==> config.mk <==
export PLATFORM = ihp-sg13g2
export DESIGN_NAME = ppu_core_arbiter
export DESIGN_NICKNAME = d
export VERILOG_FILES = /design/src/rtl/ppu_core_arbiter.sv
export SDC_FILE = /design/constraint.sdc
export NUM_CORES = 1
export LEC_CHECK = 0
export ABC_AREA = 1
export ABC_CLOCK_PERIOD_IN_PS = 1850
export BUFFER_PORTS_ARGS = -buffer_cell sg13g2_buf_2
export CORE_UTILIZATION = 48
export DETAILED_ROUTE_END_ITERATION = 10
export HOLD_SLACK_MARGIN = 0.15
export PLACE_DENSITY = 0.78
export SETUP_SLACK_MARGIN = 0.5
export SKIP_LAST_GASP = 1
export SLEW_MARGIN = 20
export SYNTH_ARGS = -nofsm -noshare
export SYNTH_HDL_FRONTEND = slang
export SYNTH_SLANG_ARGS = --single-unit
export TNS_END_PERCENT = 30
==> constraint.sdc <==
create_clock -name clk -period 1.85 [get_ports clk]
set_input_delay 0.185 -clock clk [delete_from_list [all_inputs] [get_ports clk]]
set_output_delay 0.185 -clock clk [all_outputs]
set_load 0.02 [all_outputs]
==> src/rtl/ppu_core_arbiter.sv <==
// Round-robin arbiter that shares one combinational posit core between two
// requesters: registers operands, waits a settle window, returns the result.
module ppu_core_arbiter #(
  parameter int N       = 16,
  parameter int OP_SIZE = 3,
  parameter int TAG_W   = 4,
  parameter int SETTLE  = 1
) (
  input  logic               clk,
  input  logic               rst_n,

  input  logic               req0_valid,
  output logic               req0_ready,
  input  logic [N-1:0]       req0_p1,
  input  logic [N-1:0]       req0_p2,
  input  logic [OP_SIZE-1:0] req0_op,
  input  logic [TAG_W-1:0]   req0_tag,

  input  logic               req1_valid,
  output logic               req1_ready,
  input  logic [N-1:0]       req1_p1,
  input  logic [N-1:0]       req1_p2,
  input  logic [OP_SIZE-1:0] req1_op,
  input  logic [TAG_W-1:0]   req1_tag,

  output logic               rsp0_valid,
  input  logic               rsp0_ready,
  output logic [N-1:0]       rsp0_pout,
  output logic [TAG_W-1:0]   rsp0_tag,

  output logic               rsp1_valid,
  input  logic               rsp1_ready,
  output logic [N-1:0]       rsp1_pout,
  output logic [TAG_W-1:0]   rsp1_tag,

  output logic [N-1:0]       core_p1,
  output logic [N-1:0]       core_p2,
  output logic [OP_SIZE-1:0] core_op,
  input  logic [N-1:0]       core_pout,

  output logic               busy
);

  typedef enum logic [1:0] {
    IDLE  = 2'd0,
    ISSUE = 2'd1,
    RESP  = 2'd2
  } state_t;

  localparam logic [3:0] CNT_INIT = 4'(SETTLE - 1);

  state_t           state;
  state_t           state_nxt;
  logic [3:0]       cnt;
  logic             last_served;
  logic             owner;
  logic [TAG_W-1:0] tag_q;
  logic             grant;
  logic             accept;
  logic             rsp_ack;

  // Grant goes to the sole valid requester, or away from last_served on a tie.
  always_comb begin
    grant = 1'b0;
    if (req0_valid && req1_valid) begin
      grant = ~last_served;
    end else if (req1_valid) begin
      grant = 1'b1;
    end
  end

  always_comb begin
    accept  = (state == IDLE) && (grant ? req1_valid : req0_valid);
    rsp_ack = owner ? rsp1_ready : rsp0_ready;
  end

  always_ff @(posedge clk) begin
    if (!rst_n) begin
      state <= IDLE;
    end else begin
      state <= state_nxt;
    end
  end

  always_comb begin
    state_nxt = state;
    case (state)
      IDLE:    if (accept)      state_nxt = ISSUE;
      ISSUE:   if (cnt == 4'd0) state_nxt = RESP;
      RESP:    if (rsp_ack)     state_nxt = IDLE;
      default:                  state_nxt = IDLE;
    endcase
  end

  always_comb begin
    req0_ready = (state == IDLE) && !grant;
    req1_ready = (state == IDLE) &&  grant;
    busy       = (state != IDLE);
  end

  // Core operands stay put after completion; only the next accept reloads them.
  always_ff @(posedge clk) begin
    if (!rst_n) begin
      cnt         <= '0;
      last_served <= 1'b1;
      owner       <= 1'b0;
      tag_q       <= '0;
      core_p1     <= '0;
      core_p2     <= '0;
      core_op     <= '0;
      rsp0_valid  <= 1'b0;
      rsp0_pout   <= '0;
      rsp0_tag    <= '0;
      rsp1_valid  <= 1'b0;
      rsp1_pout   <= '0;
      rsp1_tag    <= '0;
    end else begin
      case (state)
        IDLE: begin
          if (accept) begin
            core_p1     <= grant ? req1_p1  : req0_p1;
            core_p2     <= grant ? req1_p2  : req0_p2;
            core_op     <= grant ? req1_op  : req0_op;
            tag_q       <= grant ? req1_tag : req0_tag;
            owner       <= grant;
            last_served <= grant;
            cnt         <= CNT_INIT;
          end
        end
        ISSUE: begin
          if (cnt != 4'd0) begin
            cnt <= cnt - 4'd1;
          end else if (owner) begin
            rsp1_valid <= 1'b1;
            rsp1_pout  <= core_pout;
            rsp1_tag   <= tag_q;
          end else begin
            rsp0_valid <= 1'b1;
            rsp0_pout  <= core_pout;
            rsp0_tag   <= tag_q;
          end
        end
        RESP: begin
          if (rsp_ack) begin
            if (owner) rsp1_valid <= 1'b0;
            else       rsp0_valid <= 1'b0;
          end
        end
        default: ;
      endcase
    end
  end

endmodule

==> impl_metrics.json, run 1 <==
{
  "synth.lib_cells_used.distinct": 21,
  "fp.coreArea_mm2": 0.01605,
  "worstSetupEndpointType": "flop",
  "route.final.wire_length_um": 23950,
  "initial_utilization_pct": 49.88,
  "min-delay-path-class": "in -> reg",
  "floorplan.die_area_mm2": 0.02694,
  "drive_gt1_share_pct": 35.13,
  "dpl-instance-area_mm2": 0.01024,
  "required_ns": 2.04,
  "cts.clk_slew.worst_paths_ns": 0.04,
  "detail_route.drc_violations": 0,
  "place.detailed.instances": 743,
  "cts_inserted_buffers": 17,
  "antenna_found_initial": 0,
  "tritoncts_clock_tree": "done",
  "cts_buffer_depth": 2,
  "run_status": "finished, violations left",
  "antenna_cells_inserted": 0,
  "cellLeakagePower_nw": 345.9,
  "ctsRootBufferMaster": "buf_4",
  "dp_hpwl_um": 15280,
  "yosysWarnings": 1,
  "maxSlewViolCount": 0,
  "core.rowCount": 33,
  "buffer_ports.inserted": 179,
  "wire_per_inst_um": 27.50,
  "register_area_share_after_synthesis_pct": 54.48,
  "ioPinCount": 180,
  "maxCapViolations": 0,
  "timing.final.hold_violations": 0,
  "ffs_latches_synth": 89,
  "final.period_utilization_pct": 74.04,
  "timing.critical_path.from_type": "input pin",
  "ys_top_cells_by_area": "dfrbpq_1 (54%), a21oi_1 (10%), nor3_2 (8.4%), nor2_2 (6.8%), o21ai_1 (4.9%)",
  "synth_flop_cell": "dfrbpq_1",
  "post-synth-top-area-fraction_pct": 54.48,
  "violated_checks": "max-fanout violations",
  "top_layer_used": "Metal5",
  "power-per-cell-area_mw_per_mm2": 487.7,
  "grt_use_total_pct": 11.90,
  "nFillCells": 628,
  "floorplan.die.width_um": 164.1,
  "finalInstanceArea_mm2": 0.01234,
  "synthesis.area_per_instance_um2": 17.32,
  "global_route_wire_length_before_repair_um": 35390,
  "ctsHtreeMaxLevel": 4,
  "setup_violations": 0,
  "taps": 0,
  "syn2layout_area_growth_pct": 54.18,
  "fanout_violations": 1,
  "synthCells": 462,
  "post_synthesis_cell_type_with_the_largest_combined_area": "dfrbpq_1",
  "wl_metal3_um": 10510,
  "post_drt_via_cell_ratio": 5.481,
  "cp_data_arrival_time_ns": 1.56,
  "period_minus_slack_ns": 1.370,
  "via_count": 4774,
  "fin_setup_tns_ns": 0,
  "yosys.cell_count.top_type": "dfrbpq_1",
  "final_cells": 871,
  "worstMarginPinSlew_ns": 0.2729,
  "metal4RoutedLength_um": 1371,
  "fin_skew_ns": 0.008150,
  "dr.first_iter.drc_count": 341,
  "synth_area_mm2": 0.008003,
  "cts.sinks": 89,
  "gp_congestion": 0.5991,
  "rsz_0062_raised_after_global_routing": "false",
  "irDropWorstVdd_mv": 6.263,
  "wire_length_on_metal2_um": 12020,
  "pin_count_of_the_biggest_net_entering_global_routing": 17,
  "worstPathMaxFanout": 8,
  "slew_headroom_pct": 89.12,
  "synth_common_cells": "dfrbpq_1 (89), a21oi_1 (88), nand2_1 (50), nor2_2 (50), o21ai_1 (43)",
  "number_of_antenna_violating_nets_in_the_routed_design": 0,
  "worstSkewPairLatency_ns": 0.34,
  "fmax_ghz": 0.7300,
  "first_global_vias": 4968,
  "design.final.nets": 966,
  "global_route.overflow_total": 0,
  "die_h_um": 164.1,
  "setup_crit_path_kind": "in -> reg",
  "dr.pass1.iters": 4
}
==> per-layer routing <==
| metal | track usage, % | vias up |
|---|---|---|
| Metal1 | - | 2346 |
| Metal4 | 1.225 | 8 |
| Metal2 | 29.55 | 2192 |
| Metal3 | 18.12 | 228 |
| Metal5 | 0.04028 | - |
==> cell families after synthesis <==
kind of cell	Yosys count	synth area share [%]
AO/OA/AOI/OAI	134	15.32
buffers and inverters	50	5.985
flip-flops	89	54.48
other	1	0.09068
AND/OR/NAND/NOR	188	24.12
==> through the flow <==
step,hold WS [ns],util (%),worst slack [ns],total power [mW]
final,0.2123,76.90,0.4802,6.018
after CTS,0.2000,76.66,0.4823,5.952
after detailed placement,0.2767,63.82,0.4680,4.652
after global placement,0.2612,63.82,0.5414,4.602
after global routing,0.2163,76.90,0.3597,6.273
after floorplan,0.2486,-,0.8163,4.145
==> cell type report <==
class                      instances  area, um^2  area share (%)
timing repair buffer             332        3645           29.54
sequential                        89        4360           35.33
tie                               89       645.9           5.235
clock inverter                     7       38.10          0.3088
multi-input combinational        322        3166           25.66
clock buffer                      17       391.9           3.176
inverter                          15       92.53          0.7499
==> registers in the layout (all words and copies together), names as in the netlist <==
register     flops
cnt              4
core_op          3
core_p1         16
core_p2         16
last_served      1
owner            1
rsp0_pout       16
rsp0_tag         4
rsp0_valid       1
rsp1_pout       16
rsp1_tag         4
rsp1_valid       1
state            2
tag_q            4
==> cells in the final DEF (no fill, tap or decap), drive strengths merged <==
| cell type | Yosys | routed |
|---|---|---|
| buf | 35 | 252 |
| nor2b | 2 | 2 |
| dfrbpq | 89 | 89 |
| nand3 | 2 | 2 |
| o21ai | 43 | 43 |
| dlygate4sd3 | 0 | 97 |
| nor2 | 92 | 92 |
| inv | 15 | 22 |
| a22oi | 1 | 1 |
| tiehi | 1 | 89 |
| nand2b | 1 | 1 |
| nand2 | 50 | 50 |
| a21oi | 89 | 89 |
| a21o | 1 | 1 |
| nor3 | 41 | 41 |
==> worst max-delay path, stage by stage <==
cell	delay, ns
dlygate4sd3_1	0.35
buf_2	0.11
buf_1	0.12
buf_1	0.19
buf_2	0.17
buf_2	0.16
o21ai_1	0.13
a21oi_1	0.14
==> report_power, final <==
group	switching, mW	internal [mW]	total, mW
combinational	0.955	0.645	1.60
sequential	0.163	3.10	3.26
clock	0.492	0.664	1.16
==> what timing repair did <==
item,CTS,global route
endpoints found under the hold margin,74,0
endpoints found under the setup margin,27,62
setup buffers,6,1
hold buffers,97,0
pin swaps,2,1
resized for setup,1,10
==> final timing paths <==
path	start	endpoint	slack [ns]	cells after the start
min reg2reg	cnt[3]	cnt[3]	0.28	2
max	rst_n	core_p2[14]	0.48	8
min	rsp1_ready	rsp1_valid	0.21	6
max reg2reg	state[1]	core_p2[14]	0.49	7
Note: power is estimated with default switching activity, not from simulation.
==> inputs of run 2 (changes only) <==
--- a/config.mk
+++ b/config.mk
@@ -6,9 +6,9 @@
 export NUM_CORES = 1
 export LEC_CHECK = 0
 export ABC_AREA = 1
-export ABC_CLOCK_PERIOD_IN_PS = 1850
+export ABC_CLOCK_PERIOD_IN_PS = 1250
 export BUFFER_PORTS_ARGS = -buffer_cell sg13g2_buf_2
-export CORE_UTILIZATION = 48
+export CORE_UTILIZATION = 46
 export DETAILED_ROUTE_END_ITERATION = 10
 export HOLD_SLACK_MARGIN = 0.15
 export PLACE_DENSITY = 0.78
==> constraint.sdc (replaced) <==
create_clock -name clk -period 1.25 [get_ports clk]
set_input_delay 0.125 -clock clk [delete_from_list [all_inputs] [get_ports clk]]
set_output_delay 0.125 -clock clk [all_outputs]
set_load 0.02 [all_outputs]
==> run 2 against run 1 <==
The run still ends with max-fanout violations unresolved; clock power increased by 58%; utilization increased by 4.5 points; via count increased by 7.8%; wire length increased by 11%; critical endpoint is now rsp1_valid; largest cell class is now buffers; largest power group unchanged.
==> impl_metrics.json, run 2 (synthesis gave the netlist of run 1 again) <==
{
  "run_status": "finished, violations left",
  "violated_checks": "max-fanout violations",
  "ctsHtreeMaxLevel": 4,
  "post_drt_via_cell_ratio": 5.586,
  "antenna_found_initial": 0,
  "ioPinCount": 180,
  "holdCritStartpoint": "rst_n",
  "global_route.overflow_total": 0,
  "rrSetupSlack_ns": 0.13,
  "final.setup.worst_slack_ns": 0.1289,
  "ctsRootBufferMaster": "buf_4",
  "nFillCells": 524,
  "worst_setup_path_startpoint": "cnt[0]",
  "worstSkewPairLatency_ns": 0.34,
  "period_minus_slack_ns": 1.121,
  "gp_congestion": 0.6203,
  "mostFrequentLayoutCells": "buf_2 (194), dlygate4sd3_1 (100), tiehi (89), dfrbpq_1 (84), a21oi_1 (79)",
  "fanout_violations": 1,
  "first_global_vias": 5095,
  "grt_use_total_pct": 12.32,
  "worst_hold_path.endpoint": "rsp1_valid",
  "floorplan.die.width_um": 166.9,
  "timing.critical_path.from_type": "flop",
  "maxCapViolations": 0,
  "pre_cts_slack_ns": 0.01675,
  "die_h_um": 166.9,
  "fmax_ghz": 0.8920,
  "taps": 0,
  "dr.first_iter.drc_count": 382,
  "setup_violations": 0,
  "setup_crit_path_kind": "reg -> reg",
  "fp.coreArea_mm2": 0.01690,
  "timing.final.hold_violations": 0,
  "worstSetupEndpointType": "flop",
  "cts_inserted_buffers": 17,
  "number_of_antenna_violating_nets_in_the_routed_design": 0,
  "final_common_cell": "buf_2",
  "cts.clk_slew.worst_paths_ns": 0.03,
  "tritoncts_clock_tree": "done",
  "min-delay-path-class": "in -> reg",
  "cts_buffer_depth": 2,
  "cellLeakagePower_nw": 361.2,
  "dpl-instance-area_mm2": 0.01040,
  "r2r-start": "cnt[0]",
  "hold_depth": 4,
  "drive_gt1_share_pct": 41.15,
  "final.period_utilization_pct": 89.69,
  "worst_r2r_endpoint": "rsp1_valid",
  "initial_utilization_pct": 47.35,
  "cts.sinks": 89,
  "maxSlewViolCount": 0,
  "worst-r2r-cell-count": 11,
  "power-per-cell-area_mw_per_mm2": 724.3,
  "fin_setup_tns_ns": 0,
  "via_count": 5145,
  "required_ns": 1.46,
  "antenna_cells_inserted": 0,
  "wire_per_inst_um": 28.94,
  "detail_route.drc_violations": 0,
  "holdWs_ns": 0.2106,
  "slew_headroom_pct": 89.57,
  "buffer_ports.inserted": 179,
  "floorplan.die_area_mm2": 0.02786,
  "dp_hpwl_um": 16040,
  "pin_count_of_the_biggest_net_entering_global_routing": 17,
  "rsz_0062_raised_after_global_routing": "true",
  "worstPathMaxFanout": 4,
  "design.final.nets": 1008,
  "syn2layout_area_growth_pct": 71.96,
  "cp_data_arrival_time_ns": 1.33,
  "global_route_wire_length_before_repair_um": 38480,
  "worstMarginPinSlew_ns": 0.2616,
  "fin_skew_ns": 0.006299,
  "finalInstanceArea_mm2": 0.01376,
  "core.rowCount": 34,
  "dr.pass1.iters": 4,
  "irDropWorstVdd_mv": 9.529,
  "route.final.wire_length_um": 26650,
  "core_utilization_of_the_finished_layout_pct": 81.42
}
==> run 2: changes by cell type in the layout (fill, tap and decap cells not counted), moves of 8 or more <==
| cell | before | now |
|---|---|---|
| nor2_1 | 42 | 27 |
| a21oi_1 | 87 | 79 |
| a21oi_2 | 2 | 10 |
| buf_16 | 0 | 14 |
| nor2_2 | 50 | 65 |
| buf_8 | 16 | 33 |
==> run 2: cell type report <==
type | instances | area [um^2] | share of cell area, %
tie cells | 89 | 645.9 | 4.693
clock inverters | 7 | 38.10 | 0.2769
multi-input cells | 322 | 3279 | 23.82
inverters | 15 | 159.7 | 1.160
repair buffers | 374 | 4821 | 35.03
clock buffers | 25 | 450.0 | 3.270
flip-flops and latches | 89 | 4369 | 31.75
==> run 2: how the worst max path moves through the flow <==
stage | end | slack, ns
4_1_cts | rsp1_valid | 0.15
5_1_grt | rsp1_valid | 0.06
3_5_place_dp | rsp0_pout[13] | 0.02
3_3_place_gp | rsp0_tag[2] | 0.09
6_report | rsp1_valid | 0.13
2_1_floorplan | rsp1_pout[15] | 0.22
==> run 2: worst max-delay path: stages (launching register included) <==
cell      delay (ns)
dfrbpq_2        0.20
nor3_2          0.09
nand3_1         0.18
buf_1           0.11
buf_1           0.07
buf_1           0.06
buf_1           0.06
buf_2           0.07
nand2_2         0.03
nand2_2         0.04
nand2_2         0.03
a21oi_2         0.05
==> run 2: what timing repair did <==
item	CTS	global route
pin swaps	10	32
hold endpoints to repair	77	0
hold buffers	100	0
resized for setup	77	52
cloned	0	0
setup buffers	22	13
setup endpoints to repair	169	169
==> run 2: stage by stage <==
| stage | total power [mW] | instances |
|---|---|---|
| after floorplan | 6.140 | 550 |
| after global placement | 6.893 | 754 |
| after detailed placement | 6.983 | 754 |
| after CTS | 9.447 | 908 |
| after global routing | 10.33 | 921 |
| final | 9.968 | 921 |
==> run 2: layer usage <==
metal   up-vias  global-route usage, %  routed length, um
Metal1     2434                      -                  -
Metal2     2408                  32.75              13930
Metal3      303                  17.36              10760
Metal4        0                  1.211               1957
Metal5        -                      0                  0
==> run 2: report_power, final <==
group | internal (mW) | switching (mW)
Sequential | 4.59 | 0.250
Combinational | 1.61 | 1.68
Clock | 1.05 | 0.776
